<file path="src/rtl/br_resolve_queue_pkg.sv">
// Shared types for the branch resolution queue: widths, compare ops, entry layout.
package br_resolve_queue_pkg;

    localparam int unsigned XLEN         = 32;
    localparam int unsigned THREAD_WIDTH = 2;
    localparam int unsigned TAG_WIDTH    = 4;
    localparam int unsigned DEPTH        = 8;
    localparam int unsigned IDX_W        = $clog2(DEPTH);
    localparam int unsigned PTR_W        = IDX_W + 1;

    typedef enum logic [2:0] {
        BR_EQ  = 3'd0,
        BR_NE  = 3'd1,
        BR_LT  = 3'd4,
        BR_GE  = 3'd5,
        BR_LTU = 3'd6,
        BR_GEU = 3'd7
    } br_op_e;

    typedef enum logic [1:0] {
        ST_FREE   = 2'd0,
        ST_WAIT   = 2'd1,
        ST_DONE   = 2'd2,
        ST_KILLED = 2'd3
    } entry_state_e;

    typedef struct packed {
        br_op_e                  op;
        logic                    is_jalr;
        logic [XLEN-1:0]         pc;
        logic [XLEN-1:0]         offset;
        logic [THREAD_WIDTH-1:0] tid;
        logic [XLEN-1:0]         v1;
        logic [XLEN-1:0]         v2;
        logic                    rdy1;
        logic                    rdy2;
        logic [TAG_WIDTH-1:0]    q1;
        logic [TAG_WIDTH-1:0]    q2;
        logic                    taken;
        logic [XLEN-1:0]         pc_n;
        entry_state_e            state;
    } entry_t;

endpackage

</file>
<file path="src/rtl/br_resolve_queue_if.sv">
// Issue, CDB, flush and fetch-result signals of the branch resolution queue.
interface br_resolve_queue_if;
    import br_resolve_queue_pkg::*;

    logic                    issue_en;
    logic                    issue_is_jalr;
    logic [2:0]              issue_op;
    logic [XLEN-1:0]         issue_pc;
    logic [XLEN-1:0]         issue_offset;
    logic [THREAD_WIDTH-1:0] issue_thread_id;
    logic [XLEN-1:0]         issue_v1;
    logic [XLEN-1:0]         issue_v2;
    logic                    issue_v1_rdy;
    logic                    issue_v2_rdy;
    logic [TAG_WIDTH-1:0]    issue_q1;
    logic [TAG_WIDTH-1:0]    issue_q2;
    logic                    cdb_valid;
    logic [TAG_WIDTH-1:0]    cdb_tag;
    logic [XLEN-1:0]         cdb_value;
    logic                    flush_en;
    logic [THREAD_WIDTH-1:0] flush_thread_id;
    logic                    res_ack;
    logic                    issue_ready;
    logic                    res_valid;
    logic                    res_taken;
    logic [THREAD_WIDTH-1:0] res_thread_id;
    logic [XLEN-1:0]         res_pc_n;
    logic                    busy;
    logic [PTR_W-1:0]        count;

    modport master (
        output issue_en, issue_is_jalr, issue_op, issue_pc, issue_offset, issue_thread_id,
               issue_v1, issue_v2, issue_v1_rdy, issue_v2_rdy, issue_q1, issue_q2,
               cdb_valid, cdb_tag, cdb_value, flush_en, flush_thread_id, res_ack,
        input  issue_ready, res_valid, res_taken, res_thread_id, res_pc_n, busy, count
    );

    modport slave (
        input  issue_en, issue_is_jalr, issue_op, issue_pc, issue_offset, issue_thread_id,
               issue_v1, issue_v2, issue_v1_rdy, issue_v2_rdy, issue_q1, issue_q2,
               cdb_valid, cdb_tag, cdb_value, flush_en, flush_thread_id, res_ack,
        output issue_ready, res_valid, res_taken, res_thread_id, res_pc_n, busy, count
    );

endinterface

</file>
<file path="src/rtl/br_compare.sv">
// Shared branch comparator: signed/unsigned condition evaluation for one entry.
module br_compare
    import br_resolve_queue_pkg::*;
(
    input  logic [XLEN-1:0] a,
    input  logic [XLEN-1:0] b,
    input  br_op_e          op,
    output logic            taken_c
);

    always_comb begin
        taken_c = 1'b0;
        case (op)
            BR_EQ:   taken_c = (a == b);
            BR_NE:   taken_c = (a != b);
            BR_LT:   taken_c = ($signed(a) <  $signed(b));
            BR_GE:   taken_c = ($signed(a) >= $signed(b));
            BR_LTU:  taken_c = (a <  b);
            BR_GEU:  taken_c = (a >= b);
            default: taken_c = 1'b0;
        endcase
    end

endmodule

</file>
<file path="src/rtl/br_resolve_queue.sv">
// In-order branch resolution queue: CDB snooping, oldest-ready resolve, per-thread flush.
module br_resolve_queue
    import br_resolve_queue_pkg::*;
(
    input  logic clk,
    input  logic rst,
    input  logic stall_i,
    br_resolve_queue_if.slave bus
);

    entry_t           entries   [DEPTH];
    entry_t           entries_n [DEPTH];
    logic [PTR_W-1:0] head, tail, head_n, tail_n, count_n;
    logic [IDX_W-1:0] sel, scan_idx, head_idx;
    logic             found, sel_taken_c, flush_hit, accept;
    entry_t           sel_e, new_e, head_e_n;

    assign head_idx = head[IDX_W-1:0];
    assign sel_e    = entries[sel];

    // Oldest WAIT entry with both operands ready, scanning forward from head
    always_comb begin
        found    = 1'b0;
        sel      = head_idx;
        scan_idx = '0;
        for (int unsigned i = 0; i < DEPTH; i++) begin
            scan_idx = head_idx + IDX_W'(i);
            if (!found && entries[scan_idx].state == ST_WAIT &&
                entries[scan_idx].rdy1 && entries[scan_idx].rdy2) begin
                found = 1'b1;
                sel   = scan_idx;
            end
        end
    end

    br_compare u_compare (
        .a       (sel_e.v1),
        .b       (sel_e.v2),
        .op      (sel_e.op),
        .taken_c (sel_taken_c)
    );

    // New entry with same-cycle CDB bypass; JALR never waits on its second operand
    always_comb begin
        new_e         = '0;
        new_e.op      = br_op_e'(bus.issue_op);
        new_e.is_jalr = bus.issue_is_jalr;
        new_e.pc      = bus.issue_pc;
        new_e.offset  = bus.issue_offset;
        new_e.tid     = bus.issue_thread_id;
        new_e.v1      = bus.issue_v1;
        new_e.v2      = bus.issue_v2;
        new_e.rdy1    = bus.issue_v1_rdy;
        new_e.rdy2    = bus.issue_v2_rdy | bus.issue_is_jalr;
        new_e.q1      = bus.issue_q1;
        new_e.q2      = bus.issue_q2;
        new_e.state   = ST_WAIT;
        if (!new_e.rdy1 && bus.cdb_valid && bus.cdb_tag == bus.issue_q1) begin
            new_e.rdy1 = 1'b1;
            new_e.v1   = bus.cdb_value;
        end
        if (!new_e.rdy2 && bus.cdb_valid && bus.cdb_tag == bus.issue_q2) begin
            new_e.rdy2 = 1'b1;
            new_e.v2   = bus.cdb_value;
        end
    end

    // Next state: wakeup, resolve, flush, pop, allocate (later steps take priority)
    always_comb begin
        entries_n = entries;
        head_n    = head;
        tail_n    = tail;
        flush_hit = bus.flush_en && (bus.issue_thread_id == bus.flush_thread_id);
        accept    = bus.issue_en && bus.issue_ready && !stall_i && !flush_hit;

        for (int unsigned i = 0; i < DEPTH; i++) begin
            if (entries[i].state == ST_WAIT && bus.cdb_valid) begin
                if (!entries[i].rdy1 && entries[i].q1 == bus.cdb_tag) begin
                    entries_n[i].v1   = bus.cdb_value;
                    entries_n[i].rdy1 = 1'b1;
                end
                if (!entries[i].rdy2 && entries[i].q2 == bus.cdb_tag) begin
                    entries_n[i].v2   = bus.cdb_value;
                    entries_n[i].rdy2 = 1'b1;
                end
            end
        end

        if (found && !stall_i) begin
            entries_n[sel].state = ST_DONE;
            entries_n[sel].taken = sel_e.is_jalr | sel_taken_c;
            if (sel_e.is_jalr)
                entries_n[sel].pc_n = (sel_e.v1 + sel_e.offset) & ~XLEN'(1);
            else if (sel_taken_c)
                entries_n[sel].pc_n = sel_e.pc + sel_e.offset;
            else
                entries_n[sel].pc_n = sel_e.pc + XLEN'(4);
        end

        if (bus.flush_en) begin
            for (int unsigned i = 0; i < DEPTH; i++) begin
                if (entries_n[i].state != ST_FREE && entries_n[i].tid == bus.flush_thread_id)
                    entries_n[i].state = ST_KILLED;
            end
        end

        if (entries[head_idx].state == ST_KILLED ||
            (entries[head_idx].state == ST_DONE && bus.res_ack && !stall_i)) begin
            entries_n[head_idx].state = ST_FREE;
            head_n = head + PTR_W'(1);
        end

        if (accept) begin
            entries_n[tail[IDX_W-1:0]] = new_e;
            tail_n = tail + PTR_W'(1);
        end

        count_n  = tail_n - head_n;
        head_e_n = entries_n[head_n[IDX_W-1:0]];
    end

    // State and registered result/status outputs derived from the next head entry
    always_ff @(posedge clk or negedge rst) begin
        if (!rst) begin
            for (int unsigned i = 0; i < DEPTH; i++) entries[i] <= '0;
            head              <= '0;
            tail              <= '0;
            bus.res_valid     <= 1'b0;
            bus.res_taken     <= 1'b0;
            bus.res_thread_id <= '0;
            bus.res_pc_n      <= '0;
            bus.issue_ready   <= 1'b1;
            bus.busy          <= 1'b0;
            bus.count         <= '0;
        end else begin
            entries           <= entries_n;
            head              <= head_n;
            tail              <= tail_n;
            bus.res_valid     <= (head_e_n.state == ST_DONE);
            bus.res_taken     <= (head_e_n.state == ST_DONE) & head_e_n.taken;
            bus.res_thread_id <= (head_e_n.state == ST_DONE) ? head_e_n.tid : '0;
            bus.res_pc_n      <= (head_e_n.state == ST_DONE) ? head_e_n.pc_n : '0;
            bus.issue_ready   <= (count_n < PTR_W'(DEPTH));
            bus.busy          <= (count_n != '0);
            bus.count         <= count_n;
        end
    end

endmodule

</file>
<file path="src/flat_wrapper.sv">
// flat-port wrapper written by rule: the top's interface ports become plain ports
module br_resolve_queue_flat import br_resolve_queue_pkg::*;
  (clk, rst, stall_i, bus_issue_en, bus_issue_is_jalr, bus_issue_op, bus_issue_pc, bus_issue_offset, bus_issue_thread_id, bus_issue_v1, bus_issue_v2, bus_issue_v1_rdy, bus_issue_v2_rdy, bus_issue_q1, bus_issue_q2, bus_cdb_valid, bus_cdb_tag, bus_cdb_value, bus_flush_en, bus_flush_thread_id, bus_res_ack, bus_issue_ready, bus_res_valid, bus_res_taken, bus_res_thread_id, bus_res_pc_n, bus_busy, bus_count);
  br_resolve_queue_if bus_i ();
  input  logic clk;
  input  logic rst;
  input  logic stall_i;
  input wire logic [$bits(bus_i.issue_en)-1:0] bus_issue_en;
  input wire logic [$bits(bus_i.issue_is_jalr)-1:0] bus_issue_is_jalr;
  input wire logic [$bits(bus_i.issue_op)-1:0] bus_issue_op;
  input wire logic [$bits(bus_i.issue_pc)-1:0] bus_issue_pc;
  input wire logic [$bits(bus_i.issue_offset)-1:0] bus_issue_offset;
  input wire logic [$bits(bus_i.issue_thread_id)-1:0] bus_issue_thread_id;
  input wire logic [$bits(bus_i.issue_v1)-1:0] bus_issue_v1;
  input wire logic [$bits(bus_i.issue_v2)-1:0] bus_issue_v2;
  input wire logic [$bits(bus_i.issue_v1_rdy)-1:0] bus_issue_v1_rdy;
  input wire logic [$bits(bus_i.issue_v2_rdy)-1:0] bus_issue_v2_rdy;
  input wire logic [$bits(bus_i.issue_q1)-1:0] bus_issue_q1;
  input wire logic [$bits(bus_i.issue_q2)-1:0] bus_issue_q2;
  input wire logic [$bits(bus_i.cdb_valid)-1:0] bus_cdb_valid;
  input wire logic [$bits(bus_i.cdb_tag)-1:0] bus_cdb_tag;
  input wire logic [$bits(bus_i.cdb_value)-1:0] bus_cdb_value;
  input wire logic [$bits(bus_i.flush_en)-1:0] bus_flush_en;
  input wire logic [$bits(bus_i.flush_thread_id)-1:0] bus_flush_thread_id;
  input wire logic [$bits(bus_i.res_ack)-1:0] bus_res_ack;
  output wire logic [$bits(bus_i.issue_ready)-1:0] bus_issue_ready;
  output wire logic [$bits(bus_i.res_valid)-1:0] bus_res_valid;
  output wire logic [$bits(bus_i.res_taken)-1:0] bus_res_taken;
  output wire logic [$bits(bus_i.res_thread_id)-1:0] bus_res_thread_id;
  output wire logic [$bits(bus_i.res_pc_n)-1:0] bus_res_pc_n;
  output wire logic [$bits(bus_i.busy)-1:0] bus_busy;
  output wire logic [$bits(bus_i.count)-1:0] bus_count;
  assign bus_i.issue_en = bus_issue_en;
  assign bus_i.issue_is_jalr = bus_issue_is_jalr;
  assign bus_i.issue_op = bus_issue_op;
  assign bus_i.issue_pc = bus_issue_pc;
  assign bus_i.issue_offset = bus_issue_offset;
  assign bus_i.issue_thread_id = bus_issue_thread_id;
  assign bus_i.issue_v1 = bus_issue_v1;
  assign bus_i.issue_v2 = bus_issue_v2;
  assign bus_i.issue_v1_rdy = bus_issue_v1_rdy;
  assign bus_i.issue_v2_rdy = bus_issue_v2_rdy;
  assign bus_i.issue_q1 = bus_issue_q1;
  assign bus_i.issue_q2 = bus_issue_q2;
  assign bus_i.cdb_valid = bus_cdb_valid;
  assign bus_i.cdb_tag = bus_cdb_tag;
  assign bus_i.cdb_value = bus_cdb_value;
  assign bus_i.flush_en = bus_flush_en;
  assign bus_i.flush_thread_id = bus_flush_thread_id;
  assign bus_i.res_ack = bus_res_ack;
  assign bus_issue_ready = bus_i.issue_ready;
  assign bus_res_valid = bus_i.res_valid;
  assign bus_res_taken = bus_i.res_taken;
  assign bus_res_thread_id = bus_i.res_thread_id;
  assign bus_res_pc_n = bus_i.res_pc_n;
  assign bus_busy = bus_i.busy;
  assign bus_count = bus_i.count;
  br_resolve_queue u_core (.clk(clk), .rst(rst), .stall_i(stall_i), .bus(bus_i));
endmodule
</file>
<file path="config.mk">
export PLATFORM = ihp-sg13g2
export DESIGN_NAME = br_resolve_queue_flat
export DESIGN_NICKNAME = d
export VERILOG_FILES = /design/src/rtl/br_resolve_queue_pkg.sv /design/src/rtl/br_resolve_queue_if.sv /design/src/rtl/br_compare.sv /design/src/rtl/br_resolve_queue.sv /design/src/flat_wrapper.sv
export SDC_FILE = /design/constraint.sdc
export NUM_CORES = 2
export LEC_CHECK = 0
export BUFFER_PORTS_ARGS = -buffer_cell sg13g2_buf_2
export CORE_MARGIN = 20
export CORE_UTILIZATION = 55
export CTS_CLUSTER_SIZE = 4
export DETAILED_ROUTE_END_ITERATION = 7
export GPL_TIMING_DRIVEN = 1
export PLACE_DENSITY = 0.83
export SLEW_MARGIN = 20
export SYNTH_ARGS = -nofsm -noshare
export SYNTH_HDL_FRONTEND = slang
export SYNTH_SLANG_ARGS = --single-unit
</file>
<file path="constraint.sdc">
create_clock -name clk -period 8.3 [get_ports clk]
set_input_delay 1.66 -clock clk [delete_from_list [all_inputs] [get_ports clk]]
set_output_delay 1.66 -clock clk [all_outputs]
set_load 0.05 [all_outputs]
</file>
Word-level counts from Yosys, hierarchy flattened
Cells that the tools add are included.
{"block": "totals", "reg_bits": 1482, "inputBits": 189, "out_inout_bits": 42, "word_cells": 459}
{"block": "classes", "add_sub_neg": 13, "order_cmp": 19, "eq_ne": 53, "n_mux": 132, "n_bitwise": 14, "reduce_logical": 107}
{"op": "$bwmux 1432", "n": 7}
{"op": "$mux 1432", "n": 5}
{"op": "$bmux 179 s3", "n": 10}
{"op": "$demux 179 s3", "n": 5}
{"op": "$mux 45", "n": 16}
{"op": "$mux 32", "n": 19}
{"op": "$mux 179", "n": 3}
{"op": "$mux 66", "n": 8}
{"op": "$mux 111", "n": 2}
{"op": "$eq 4x4->1", "n": 18}
{"op": "$logic_and 1x1->1", "n": 69}
{"op": "$add 32x32->32", "n": 2}
{"op": "$ge 32x32->1", "n": 2}
{"op": "$lt 32x32->1", "n": 2}
{"op": "$ge 4x4->1 const B", "n": 11}
{"op": "$not 3->4", "n": 11}
{"op": "$mux 2", "n": 19}
{"op": "$mux 35", "n": 1}
{"op": "$mux 34", "n": 1}
{"op": "$add 32x3->32 const B", "n": 1}
{"op": "$eq 2x1->1 const B", "n": 16}
{"op": "$eq 32x32->1", "n": 1}
{"op": "$ne 32x32->1", "n": 1}
{"op": "$logic_not 1->1", "n": 27}
{"op": "21 further kinds", "n": 81}

Longest topological paths before layout
{"block": "logic_depth", "word_depth": 68, "depth_mapped": 43}

Cells and area by module
From an unflattened synthesis, not the netlist that was laid out.
{"block": "unflattened", "cells_unflattened": 8338, "hier_area_um2": 147007.9}
{"module": "br_resolve_queue", "n_inst": 1, "cells_each": 8125, "area_each_um2": 144923.2, "seq_area_each_um2": 72601.4}
{"module": "br_compare", "n_inst": 1, "cells_each": 213, "area_each_um2": 2084.7, "seq_area_each_um2": 0.0}

Least setup slack after synthesis
OpenSTA, ideal clock, no wires.
{"block": "synth_path", "path_kind": "reg-to-reg", "startpoint": "reg u_core.head[1]", "endpoint": "reg u_core.bus.res_pc_n[31] (netlist name)", "arrival_time_ps": 4506, "t_required_ps": 8164, "path_slack_ps": 3658, "path_stages_with_launch": 40, "n_path_buf": 15, "synth_period_minus_slack_ps": 4642, "path_cell_list": "dfrbpq_1 > buf_8 > nor2b_2 > buf_8 > and3_1 > or4_1 > buf_4 > mux2_2 > nor4_2 > buf_8 > a22oi_1 > buf_8 > xnor2_1 > buf_8 > buf_16 > buf_8 > buf_16 > buf_16 > (+4 left out) > nand4_1 > nor4_2 > nand4_1 > buf_4 > nor3_2 > nand3_1 > or4_1 > buf_4 > nor3_2 > mux2_1 > xor2_1 > buf_8 > nand2_2 > buf_8 > o21ai_1 > a221oi_1 > or2_1 > nor4_2"}
{"block": "synth_via", "elab_chain_cells": 67, "elab_cells_between_ends": 191, "cone_classes": "add/sub (11); order compare (8); eq/ne (26); mux (83); bitwise (10); reduce/logical (53)"}
{"element": "start: declaration", "line_no": "br_resolve_queue.sv:13", "text": "logic [PTR_W-1:0] head, tail, head_n, tail_n, count_n;"}
{"element": "start signal: assignment", "line_no": "br_resolve_queue.sv:137", "text": "head <= head_n;"}
{"element": "branches (longest 62 deep; another with $add 3x1->3)"}
{"element": "$bmux 179 s3 *", "line_no": "br_resolve_queue.sv:119", "text": "head_e_n = entries_n[head_n[IDX_W-1:0]];"}
{"element": "$mux 111 (not written as such) * (2 in a row)", "line_no": "br_resolve_queue.sv:119"}
{"element": "$eq 2x2->1", "line_no": "br_resolve_queue.sv:142", "text": "bus.res_pc_n <= (head_e_n.state == ST_DONE) ? head_e_n.pc_n : '0;"}
{"element": "$mux 32 *", "line_no": "br_resolve_queue.sv:142"}
Mark *: on every way between the ends. The select of a mux whose other input is x is not followed.

==> qor.yml <==
outcome: "finished with violations"
violations: "fanout limit"
synthesis.nets: 8661
wl_metal4_mm: 80.4
drv_fanout: 1
yosys.area.top_type: "dfrbpq_1"
grt_overflow_total: 0
yosys_warnings: 1
cts_made_buffers: 452
fmaxAchievable_mhz: 126
grt_max_degree: 17
grt.total_usage_pct: 18.2
grt_pass1_wl_mm: 669
cts_hold_buf: 0
yosysSeqAreaShare_pct: 47.3
clk_latency_ns: 0.48
io_buffer_count: 230
wl_per_cell_um: 52.3
rsz0062_at_grt: "no"
maxCapViolations: 0
routed_wl_mm: 476
dieArea_um2: 323000
startpoint_type: "register"
max_stage_delay_ns: 0.62
h-tree-depth: 6
period_share_pct: 95.3
dr_wl_metal3_mm: 197
required_ns: 8.62
fillers: 12000
grt_pass1_vias: 75800
most-common-layout-cells: "dfrbpq_1, buf_1, mux2_1, nand2_1, o21ai_1"
initial_utilization_pct: 55.4
syn-instance-count: 8472
setup_tns_ns: 0
drc_errors: 0
cts_buffer_depth: 4
cpMostUsedCell: "buf_1"
cp.arrival_ns: 8.23
synth_area_leaders: "dfrbpq_1, mux2_1, a22oi_1"
netlist_area_um2: 154000
crit_path_end_kind: "register"
syn_to_final_growth_pct: 11.8
timing.slew.headroom_pct: 65.5
path_max_fanout: 8
post_cts_resized: 0
cp_slowest_cell: "nor3_1"
drt-vias-per-instance: 8.98
io_pins: 231
drv_slew: 0
fp-row-count: 139
cts_tree: "built"
dp.final_hpwl_mm: 332
final_antenna_net_count: 0
routabilityCongestion: 0.621
cts_root_buf: "buf_16"
synth_top_area_share_pct: 47.3
drtPass1Iterations: 7
vias: 81600
setup_viol: 0
min_path_type: "register to register"
ys.flop_type: "dfrbpq_1"
die_y_um: 569
synth_cell_types: 41
period_needed_ns: 7.91
dr.first_iter.drc_count: 10800
fin_skew_ns: 0.0580
antenna_found_initial: 8
critPathKind: "register to register"
avgSynthCellArea_um2: 18.1
timing.hold.ws_ns: 0.308
drive_above_1_share_pct: 8.93
cts_sinks: 1482
design.core.area_um2: 277000
nWellTaps: 0
path_delay_family: "simple AND/OR/NAND/NOR gates"
ys_ff_latch: 1482
clk_pin_slew_ns: 0.02
die_x_um: 569
hold_viol_final: 0
nets: 9262
critPathBufInv: 9
wl_metal2_mm: 189
worstMarginPinSlew_ns: 0.865
final_common_cell: "dfrbpq_1"
-- path summary, 6_finish.rpt --
path,from,to,slack (ns),cells after the start
worst max register to register,u_core.head[1],u_core.bus.res_pc_n[3],0.39,36
worst min-delay path,u_core.entries[861],u_core.entries[861],0.31,2
worst min register to register,u_core.entries[861],u_core.entries[861],0.31,2
min in group asynchronous,rst,u_core.entries[107],1.69,2
worst max-delay path,u_core.head[1],u_core.bus.res_pc_n[3],0.39,36
max in group asynchronous,rst,u_core.entries[349],4.54,10
-- per-stage QoR --
step / area, um^2 / utilization (%) / worst slack, ns / instances
after floorplan: 154000 / - / 3.66 / 8472
after global placement: 151000 / 54.3 / 1.02 / 8617
after detailed placement: 151000 / 54.3 / 0.823 / 8617
after CTS: 172000 / 61.9 / 0.647 / 9083
after global routing: 172000 / 61.9 / 0.148 / 9086
final: 172000 / 61.9 / 0.389 / 9086
-- Yosys cell counts (15+ instances only) --
| cell type | instances |
|---|---|
| mux2_1 | 826 |
| or2_1 | 56 |
| and4_1 | 31 |
| nand4_1 | 62 |
| a21oi_2 | 24 |
| dfrbpq_1 | 1482 |
| buf_2 | 152 |
| mux4_1 | 166 |
| nand2_1 | 815 |
| a221oi_1 | 292 |
| xor2_1 | 45 |
| or3_1 | 33 |
| a21o_1 | 102 |
| nor3_1 | 107 |
| or4_1 | 18 |
| o21ai_1 | 761 |
| and2_1 | 138 |
| a21oi_1 | 411 |
| a22oi_1 | 733 |
| nand3b_1 | 15 |
| and3_1 | 44 |
| nor4_1 | 31 |
| inv_1 | 240 |
| buf_1 | 745 |
| xnor2_1 | 205 |
| buf_4 | 137 |
| nand3_1 | 122 |
| nor2_1 | 299 |
| nand2b_1 | 69 |
| buf_16 | 19 |
| buf_8 | 157 |
| nor2b_1 | 73 |
-- tightest hold or removal path: stages (launching register included) --
cell and delay, ns:
dfrbpq_1 0.16, inv_1 0.04, o21ai_1 0.06
-- cell families (layout without fill, tap and decap cells) --
group	after synthesis	after routing	share of synthesized area, %
AOI/OAI and AO/OA	2323	2323	15.9
xor gates and xnor gates	250	250	2.36
buffers and inverters	1457	2070	9.57
DFF	1482	1482	47.3
muxes	993	993	13.9
other	0	1	0
and+or+nand+nor	1967	1967	11.0
-- repair_timing --
item                                    in CTS  in global routing
endpoints found under the setup margin       0                  4
setup buffers                                0                  2
hold endpoints to repair                     0                  0
-- routing by layer --
layer | global-route usage, % | part of all wire (%)
Metal2 | 41.0 | 40
Metal3 | 27.7 | 41
Metal4 | 5.07 | 17
Metal5 | 0.582 | 2.1
-- flip-flops by register name, indices dropped and copies added, names as in the netlist --
signal,flops
u_core.entries,1432
u_core.bus.count,4
u_core.bus.res_valid,1
u_core.bus.res_taken,1
u_core.bus.res_thread_id,2
u_core.bus.busy,1
u_core.bus.issue_ready,1
u_core.head,4
u_core.bus.res_pc_n,32
u_core.tail,4
-- area by class of cell --
class / instances / area, um^2 / share of cell area, %
antenna: 1 / 5.44 / 0.00317
clock inverter: 1 / 7.26 / 0.00423
timing repair buffer: 1357 / 10300 / 6.02
sequential: 1482 / 72600 / 42.3
clock buffer: 465 / 21100 / 12.3
multi-input combinational: 5533 / 66300 / 38.6
inverter: 247 / 1360 / 0.790
Power is not shown: default switching activity piles up to over one toggle a cycle in this logic, so the estimate is an artifact.
